<file path="config.mk">
export PLATFORM = asap7
export DESIGN_NAME = i2s_frame_ctrl
export DESIGN_NICKNAME = d
export VERILOG_FILES = /design/src/rtl/i2s_frame_ctrl.sv
export SDC_FILE = /design/constraint.sdc
export NUM_CORES = 1
export LEC_CHECK = 0
export BUFFER_PORTS_ARGS = -buffer_cell BUFx2_ASAP7_75t_R
export CORE_ASPECT_RATIO = 1.4
export CORE_MARGIN = 1.5
export CORE_UTILIZATION = 55
export CORNER = BC
export CTS_BUF_LIST = BUFx16f_ASAP7_75t_R
export CTS_CLUSTER_DIAMETER = 10
export CTS_CLUSTER_SIZE = 24
export DETAILED_ROUTE_END_ITERATION = 6
export GPL_ROUTABILITY_DRIVEN = 0
export PLACE_DENSITY = 0.77
export SETUP_SLACK_MARGIN = 2.0
export SYNTH_ARGS = -nofsm -noshare
export SYNTH_HDL_FRONTEND = slang
export SYNTH_SLANG_ARGS = --single-unit
export TNS_END_PERCENT = 100
</file>
<file path="constraint.sdc">
# times in ps, capacitances in fF
create_clock -name clk_i -period 230 [get_ports clk_i]
set_clock_uncertainty 10 [all_clocks]
set_input_delay 11.5 -clock clk_i [delete_from_list [all_inputs] [get_ports clk_i]]
set_output_delay 11.5 -clock clk_i [all_outputs]
set_load 3 [all_outputs]
</file>
<file path="src/rtl/i2s_frame_ctrl.sv">
// i2s_frame_ctrl: master-mode I2S frame controller placed in front of i2s_core.
//
// Generates the serial bit clock and word select from the system clock. The stream
// starts and stops only on whole-frame boundaries. The din->dout shortcut request is
// retimed to frame starts. A watchdog flags runs of frames in which no received sample
// arrived.
//
// Ports:
//   clk_i          system clock, all logic on the rising edge
//   rst_n_i        asynchronous reset, active low
//   enable_i       level: 1 = run the stream, 0 = stop at the end of the current frame
//   bypass_req_i   requested din->dout shortcut state
//   rx_val_i       received-sample pulse from i2s_core
//   miss_clr_i     pulse: clear missing_o and miss_cnt_o
//   running_o      1 while the controller is not idle
//   i2s_sclk_o     serial bit clock (registered)
//   i2s_lrclk_o    word select, 0 = left slot, 1 = right slot (registered)
//   frame_start_o  1-cycle pulse in the cycle lrclk becomes 0 (start of a left slot)
//   shortcut_o     to i2s_core din_dout_shortcut_i; changes only with frame_start_o
//   missing_o      sticky miss flag
//   miss_cnt_o     saturating count of miss events
module i2s_frame_ctrl #(
  parameter int unsigned SCLK_HALF_DIV = 8,
  parameter int unsigned SLOT_BITS     = 32,
  parameter int unsigned WDOG_FRAMES   = 4,
  parameter int unsigned CNT_W         = 16
) (
  input  logic             clk_i,
  input  logic             rst_n_i,
  input  logic             enable_i,
  input  logic             bypass_req_i,
  input  logic             rx_val_i,
  input  logic             miss_clr_i,
  output logic             running_o,
  output logic             i2s_sclk_o,
  output logic             i2s_lrclk_o,
  output logic             frame_start_o,
  output logic             shortcut_o,
  output logic             missing_o,
  output logic [CNT_W-1:0] miss_cnt_o
);

  localparam int unsigned DivW = (SCLK_HALF_DIV > 1) ? $clog2(SCLK_HALF_DIV) : 1;
  localparam int unsigned BitW = (SLOT_BITS > 1) ? $clog2(SLOT_BITS) : 1;
  localparam int unsigned FrW  = $clog2(WDOG_FRAMES + 1);

  localparam logic [DivW-1:0] DivLast = DivW'(SCLK_HALF_DIV - 1);
  localparam logic [BitW-1:0] BitLast = BitW'(SLOT_BITS - 1);
  localparam logic [FrW-1:0]  FrLast  = FrW'(WDOG_FRAMES - 1);

  typedef enum logic [1:0] {
    StIdle,
    StRun,
    StStop
  } state_e;

  state_e           state_q, state_d;
  logic [DivW-1:0]  div_q, div_d;
  logic [BitW-1:0]  bit_q, bit_d;
  logic             sclk_q, sclk_d;
  logic             lrclk_q, lrclk_d;
  logic             fs_q, fs_d;
  logic             running_q, running_d;
  logic             sc_q, sc_d;
  logic [FrW-1:0]   fr_q, fr_d;
  logic             miss_q, miss_d;
  logic [CNT_W-1:0] mcnt_q, mcnt_d;

  logic tick;
  logic sclk_fall;
  logic slot_end;
  logic frame_end;
  logic miss_evt;

  // Clock timing decode.
  always_comb begin
    tick      = (div_q == DivLast);
    sclk_fall = tick && sclk_q;
    slot_end  = sclk_fall && (bit_q == BitLast);
    frame_end = slot_end && lrclk_q;
  end

  // Frame FSM and clock generation.
  always_comb begin
    state_d = state_q;
    div_d   = div_q;
    bit_d   = bit_q;
    sclk_d  = sclk_q;
    lrclk_d = lrclk_q;
    fs_d    = 1'b0;

    unique case (state_q)
      StIdle: begin
        div_d   = '0;
        bit_d   = '0;
        sclk_d  = 1'b0;
        lrclk_d = 1'b0;
        if (enable_i) begin
          state_d = StRun;
          fs_d    = 1'b1;
        end
      end

      StRun, StStop: begin
        if (tick) begin
          div_d  = '0;
          sclk_d = ~sclk_q;
        end else begin
          div_d = div_q + 1'b1;
        end
        if (sclk_fall) begin
          bit_d = (bit_q == BitLast) ? '0 : bit_q + 1'b1;
        end
        if (slot_end) begin
          lrclk_d = ~lrclk_q;
        end

        if (frame_end && !enable_i) begin
          // The frame is complete: drop straight to idle without a start pulse.
          state_d = StIdle;
          div_d   = '0;
          bit_d   = '0;
          sclk_d  = 1'b0;
          lrclk_d = 1'b0;
        end else begin
          // Re-enabling while stopping keeps the running stream and its counters.
          state_d = enable_i ? StRun : StStop;
          fs_d    = frame_end;
        end
      end

      default: begin
        state_d = StIdle;
      end
    endcase
  end

  // Shortcut retiming and running flag.
  always_comb begin
    sc_d      = fs_d ? bypass_req_i : sc_q;
    running_d = (state_d != StIdle);
  end

  // Watchdog: counts visible frame-start pulses, cleared by any received sample.
  always_comb begin
    fr_d     = fr_q;
    miss_evt = 1'b0;
    if (state_q == StIdle) begin
      fr_d = '0;
    end else if (rx_val_i) begin
      fr_d = '0;
    end else if (fs_q) begin
      if (fr_q == FrLast) begin
        fr_d     = '0;
        miss_evt = 1'b1;
      end else begin
        fr_d = fr_q + 1'b1;
      end
    end
  end

  // Miss flag and counter; a same-cycle miss event beats the clear.
  always_comb begin
    miss_d = miss_q;
    mcnt_d = mcnt_q;
    if (miss_evt) begin
      miss_d = 1'b1;
      if (miss_clr_i) begin
        mcnt_d = CNT_W'(1);
      end else if (mcnt_q != '1) begin
        mcnt_d = mcnt_q + 1'b1;
      end
    end else if (miss_clr_i) begin
      miss_d = 1'b0;
      mcnt_d = '0;
    end
  end

  always_ff @(posedge clk_i or negedge rst_n_i) begin
    if (!rst_n_i) begin
      state_q   <= StIdle;
      div_q     <= '0;
      bit_q     <= '0;
      sclk_q    <= 1'b0;
      lrclk_q   <= 1'b0;
      fs_q      <= 1'b0;
      running_q <= 1'b0;
      sc_q      <= 1'b0;
      fr_q      <= '0;
      miss_q    <= 1'b0;
      mcnt_q    <= '0;
    end else begin
      state_q   <= state_d;
      div_q     <= div_d;
      bit_q     <= bit_d;
      sclk_q    <= sclk_d;
      lrclk_q   <= lrclk_d;
      fs_q      <= fs_d;
      running_q <= running_d;
      sc_q      <= sc_d;
      fr_q      <= fr_d;
      miss_q    <= miss_d;
      mcnt_q    <= mcnt_d;
    end
  end

  always_comb begin
    running_o     = running_q;
    i2s_sclk_o    = sclk_q;
    i2s_lrclk_o   = lrclk_q;
    frame_start_o = fs_q;
    shortcut_o    = sc_q;
    missing_o     = miss_q;
    miss_cnt_o    = mcnt_q;
  end

endmodule
</file>
==> metrics, run 1 <==
status finished, violations left; failing checks hold timing; first-pass GRT wire length 934 microns; xor-xnor portion of the synthesized cell area 1.58%; Setup crit start miss_cnt_o[3]; R2R Path End miss_cnt_o[10]; worst setup path class register to register; Setup-failing EPs final 0; worst ir drop on vdd 5190 uV; fin crit share 94.7%; Power Dens Cells 14300 nW/um^2; sequential area share after synthesis 43.6%; Top Metal Used M5; hold_ws -2.99 ps; flops & latches, synth 35; Post-CTS Setup Inserts 0; minimum clock period 218 ps; full die area 110 sq um; distinct cell type count after synthesis 39; Layout Nets 301; Num CTS Buffers 5; cells after synthesis 219; WL M4 42 microns; worst-case clock buffer depth 2; Remaining Overflow, GRT 0; main combinational cell family by area after synthesis simple AND/OR/NAND/NOR gates; simple-gate share of the synthesized area 23.7%; f_max 4590 MHz; Least-Margin Pin Slew 122 ps; routed wl M3 324 microns; YS warnings 1; Clock Sinks 35; Clock Tree Root BUFx16f; Worst Path Arrival 224 ps; critical path peak fanout 6; M2 wire length 192 microns; Die Ht 11.8 microns; Via density 6.30; Port Buffers 27; starting density of the core 56.2%; DP Wirelength 438 microns; post-synthesis compound-gate area fraction 21.9%; P_leak 19.5 nW; WL final 576 microns; Final Hold Viols 1; number of global-route vias before repair 2100; H-tree levels 2; n_diodes 0; Required @ worst endpoint 236 ps; drt initial violations 32; Worst R2R Start miss_cnt_o[3]; Tot GR Track Use 6.56%; crit end category register; Fill cells 292; Clock transition at path regs 8 ps; r2r setup slk 12 ps; cell row count 32; pins over their slew limit 0; post-route DRC violation count 0; commonest cells after routing, fill and taps aside INVx1, DFFASRHQNx1, TIEHIx1, BUFx2; commonest non-fill, non-tap cell in the layout INVx1; RSZ-0062 raised after global routing no; post-route ant nets 0; post-route setup slack 12.2 ps; Vias 2267; DIE WIDTH 9.29 microns; IO Pins 28; synthesized-area fraction occupied by adder cells 0.431%; Netlist Area Pre-Place 30.4 sq um; setup TNS 0 ps; Worst-Skew Late Latency 31 ps; R2R depth 5; Startpoint Class register; slew margin rel. 61.8%; Post-CTS Resized 0; First-pass DRT Iterations 2; DR WL/cell 1.60 microns; share of cells above drive strength 1 32.4%; Synth Area per Inst 0.139 sq um; total of max-cap violations 0; Area growth syn-to-layout 25.1%; HP Class input port to async pin; CTS tree built; cts hold-fix bufs 6; Post-Place Setup Slack 16.0 ps; largest net degree at the start of global routing 36; placeable core area 54.1 sq um
cell type report:
| type | count | area, sq um | share of cell area [%] |
|---|---|---|---|
| sequential | 35 | 13.3 | 34.9 |
| clock inverter | 3 | 0.160 | 0.421 |
| clock buffer | 5 | 1.60 | 4.21 |
| timing repair buffer | 45 | 3.46 | 9.08 |
| multi-input combinational | 135 | 14.5 | 38.1 |
| tie | 35 | 1.53 | 4.02 |
| tap | 64 | 1.87 | 4.90 |
| inverter | 38 | 1.68 | 4.41 |
per-layer routing:
layer,vias up,global-route usage (%)
M4,20,1.73
M6,0,0
M2,1242,12.2
M3,133,15.6
M1,872,-
M7,-,0
M5,0,2.04
state kept, by name, indices dropped and copies added (netlist names):
signal,count
bit_q,5
running_o,1
state_q,2
frame_start_o,1
fr_q,3
i2s_lrclk_o,1
i2s_sclk_o,1
shortcut_o,1
div_q,3
missing_o,1
miss_cnt_o,16
cells by family after synthesis:
family,Yosys count
and+or+nand+nor,70
adders and majority gates,1
buffers and inverters,48
DFF,35
AOI/OAI and AO/OA,61
xor gates and xnor gates,3
other,1
cells in the mapped netlist (all sizes together):
library cell	n	area, sq um
XOR2	2	0.321
AO32	4	0.481
OR5	3	0.350
NAND2	8	0.700
AOI211	2	0.350
OAI22	1	0.146
AND5	1	0.117
AO21	21	1.88
AOI21	2	0.233
MAJ	1	0.131
AND2	5	0.437
OA31	1	0.219
OR2	6	0.612
XNOR2	1	0.160
AOI22	1	0.146
NAND3	1	0.292
AND3	6	0.525
BUF	10	0.948
OR3	13	1.24
AND4	8	0.816
AO221	3	0.437
DFFASRHQN	35	13.3
TIEHI	1	0.0437
OA211	1	0.117
OAI21	7	0.816
OA21	18	1.84
NOR2	7	0.612
OR4	7	0.714
NOR3	5	0.802
INV	38	1.68
power by group:
part           internal, mW  switching [mW]
clock                 0.201          0.0999
combinational        0.0370          0.0460
sequential            0.152         0.00772
worst max-delay path: stages (launching register included):
cell and delay [ps]:
DFFASRHQNx1 47, OR4x1 44, NOR3x1 20, AND4x1 41
OA21x2 23, OA21x2 15
metrics by stage:
stage                     util, %  cell area, sq um  total power [mW]  hold slack, ps  std cells
after floorplan                 -              31.9             0.223           -15.4        253
after global placement       66.2              35.9             0.241            16.6        346
after detailed placement     66.2              35.9             0.242            16.8        346
after CTS                    70.3              38.1             0.545            1.94        360
after global routing         70.3              38.1             0.557            2.93        360
final                        70.3              38.1             0.543           -2.99        360
worst max-delay path by stage:
stage	depth (start not counted)	slack, ps	endpoint
6_report	5	12	miss_cnt_o[10]
5_1_grt	5	9	miss_cnt_o[10]
4_1_cts	5	14	miss_cnt_o[10]
3_5_place_dp	5	16	miss_cnt_o[10]
3_3_place_gp	5	20	miss_cnt_o[10]
2_1_floorplan	8	20	miss_cnt_o[7]
Power figures use the tool's default switching activity.
==> run 2, diff against run 1 <==
--- a/config.mk
+++ b/config.mk
@@ -16,6 +16,7 @@
 export DETAILED_ROUTE_END_ITERATION = 6
 export GPL_ROUTABILITY_DRIVEN = 0
 export PLACE_DENSITY = 0.77
+export RECOVER_POWER = 50
 export SETUP_SLACK_MARGIN = 2.0
 export SYNTH_ARGS = -nofsm -noshare
 export SYNTH_HDL_FRONTEND = slang
==> run 2 against run 1 <==
The run still ends with hold timing unresolved. Global-route usage stayed put. Wire length is 0.17% lower. Worst hold slack worse by 0.18 ps.
==> metrics, run 2 (synthesized netlist as in run 1, its figures left out) <==
status finished, violations left (unchanged); failing checks hold timing (unchanged); Clock transition at path regs 8 ps (about the same); Util after Layout 70.3% (about the same); Required @ worst endpoint 236 ps (about the same); total of max-cap violations 0 (unchanged); Worst Path Arrival 224 ps (about the same); routed wl M3 323 microns (was 324 microns); Area growth syn-to-layout 25.0% (was 25.1%); Startpoint Class register (unchanged); largest net degree at the start of global routing 36 (unchanged); Clock Tree Root BUFx16f (unchanged); Final Hold Viols 1 (unchanged); worst-case clock buffer depth 2 (unchanged); DR WL/cell 1.60 microns (about the same); sequential power share 29.3% (about the same); drt initial violations 35 (was 32); IO Pins 28 (unchanged); max FFs per register 16 (unchanged); Via density 6.32 (was 6.30); placeable core area 54.1 sq um (unchanged); slowest stage delay, CP 47 ps (about the same); first-pass GRT wire length 934 microns (unchanged); switching share of power 28.3% (about the same); slew margin rel. 61.8% (about the same); number of global-route vias before repair 2100 (unchanged); fin crit share 94.7% (about the same); placed cell areas 35.9 sq um (unchanged); Clock Sinks 35 (unchanged); R2R Path End miss_cnt_o[10] (unchanged); post-route ant nets 0 (unchanged); Vias 2274 (was 2267); Power Dens Cells 14300 nW/um^2 (about the same); Remaining Overflow, GRT 0 (unchanged); worst setup path class register to register (unchanged); r2r setup slk 12 ps (about the same); Num CTS Buffers 5 (unchanged); Port Buffers 27 (unchanged); cell row count 32 (unchanged); post-route DRC violation count 0 (unchanged); commonest cells after routing, fill and taps aside INVx1, DFFASRHQNx1, TIEHIx1, BUFx2 (unchanged); minimum clock period 218 ps (about the same); Worst Setup EP miss_cnt_o[10] (unchanged); Tot GR Track Use 6.56% (unchanged); CTS tree built (unchanged); RSZ-0062 raised after global routing no (unchanged); pins over their slew limit 0 (unchanged); DP Cell Count 346 (unchanged); Final Cell Area 38.0 sq um (was 38.1 sq um); DIE WIDTH 9.29 microns (unchanged); H-tree levels 2 (unchanged); DP Wirelength 438 microns (unchanged); full die area 110 sq um (unchanged); n_diodes 0 (unchanged); M2 wire length 191 microns (was 192 microns); critical path peak fanout 6 (unchanged); fin cells 360 (unchanged); Setup crit start miss_cnt_o[3] (unchanged); starting density of the core 56.2% (unchanged); commonest non-fill, non-tap cell in the layout INVx1 (unchanged); crit end category register (unchanged); Layout Nets 301 (unchanged); Net Sw Power 153 uW (was 154 uW); Worst-Skew Late Latency 31 ps (about the same); WL final 575 microns (was 576 microns); Critical-path top delay cell DFFASRHQNx1 (unchanged); Int Pwr 389 uW (was 390 uW); worst ir drop on vdd 5190 uV (about the same); Post-CTS Resized 0 (unchanged); Post-CTS Setup Inserts 0 (unchanged); Clock power frac 55.4% (about the same); P_leak 19.5 nW (about the same); Cell Chain, Critical Path OR4x1 -> NOR3x1 -> AND4x1 -> OA21x2 -> OA21x2 (unchanged); hold_ws -3.17 ps (was -2.99 ps); Setup-failing EPs final 0 (unchanged); most frequent CP cell OA21x2 (unchanged); HP Class input port to async pin (unchanged); Worst R2R Start miss_cnt_o[3] (unchanged); Least-Margin Pin Slew 122 ps (about the same); f_max 4590 MHz (about the same); First-pass DRT Iterations 4 (was 2); share of cells above drive strength 1 32.4% (unchanged); Gate power share 15.3% (about the same); WL M4 42 microns (unchanged); Die Ht 11.8 microns (unchanged); setup TNS 0 ps (unchanged); R2R depth 5 (unchanged)
-- run 2: cell count changes in the layout (fill, tap and decap cells not counted) --
cell,before,now
BUFx2,33,34
BUFx3,12,11
-- run 2: worst max-delay path, delay by kind of cell (launching register included) --
kind	cells	cell delay, ps
simple gates	3	106
flops	1	47
compound gates	2	39
-- run 2: worst min-delay path by stage --
| stage | startpoint | to | slack (ps) | depth (start not counted) |
|---|---|---|---|---|
| 5_1_grt | rx_val_i | fr_q[2] | 3 | 3 |
| 6_report | rst_n_i | miss_cnt_o[6] | -3 | 2 |
| 2_1_floorplan | rst_n_i | bit_q[0] | -15 | 0 |
| 4_1_cts | rx_val_i | fr_q[2] | 2 | 3 |
| 3_5_place_dp | bypass_req_i | shortcut_o | 17 | 2 |
| 3_3_place_gp | bypass_req_i | shortcut_o | 17 | 2 |
-- run 2: final cells by class --
type,instances,area [sq um]
fillers,293,16.1
multi-input cells,135,14.5
flip-flops and latches,35,13.3
repair buffers,45,3.44
well taps,64,1.87
inverters,38,1.68
clock buffers,5,1.60
tie cells,35,1.53
clock inverters,3,0.160
-- run 2: timing repair --
action / CTS / global route
setup endpoints to repair: 0 / 0
hold endpoints to repair: 41 / 0
hold buffers: 6 / 0
-- run 2: power by group through the flow --
stage,registers [mW],clock network [mW],logic [mW]
floorplan,0.162,0,0.0603
global placement,0.161,0,0.0800
detailed placement,0.161,0,0.0808
CTS,0.159,0.302,0.0832
global route,0.160,0.310,0.0871
finish,0.159,0.301,0.0829
-- run 2: layer usage --
layer	part of all wire (%)	track usage [%]	vias to the layer above
M1	-	-	872
M5	3.0	2.04	0
M3	56	15.6	136
M2	33	12.2	1246
M7	0	0	-
M6	0	0	0
M4	7.3	1.73	20
-- run 2: stage by stage --
stage               worst slack [ps]  hold slack, ps  total power [mW]
finish                          12.2           -3.17             0.543
global route                    9.07            2.93             0.557
CTS                             13.6            1.94             0.545
detailed placement              16.0            16.8             0.242
global placement                19.6            16.6             0.241
floorplan                       20.2           -15.4             0.223
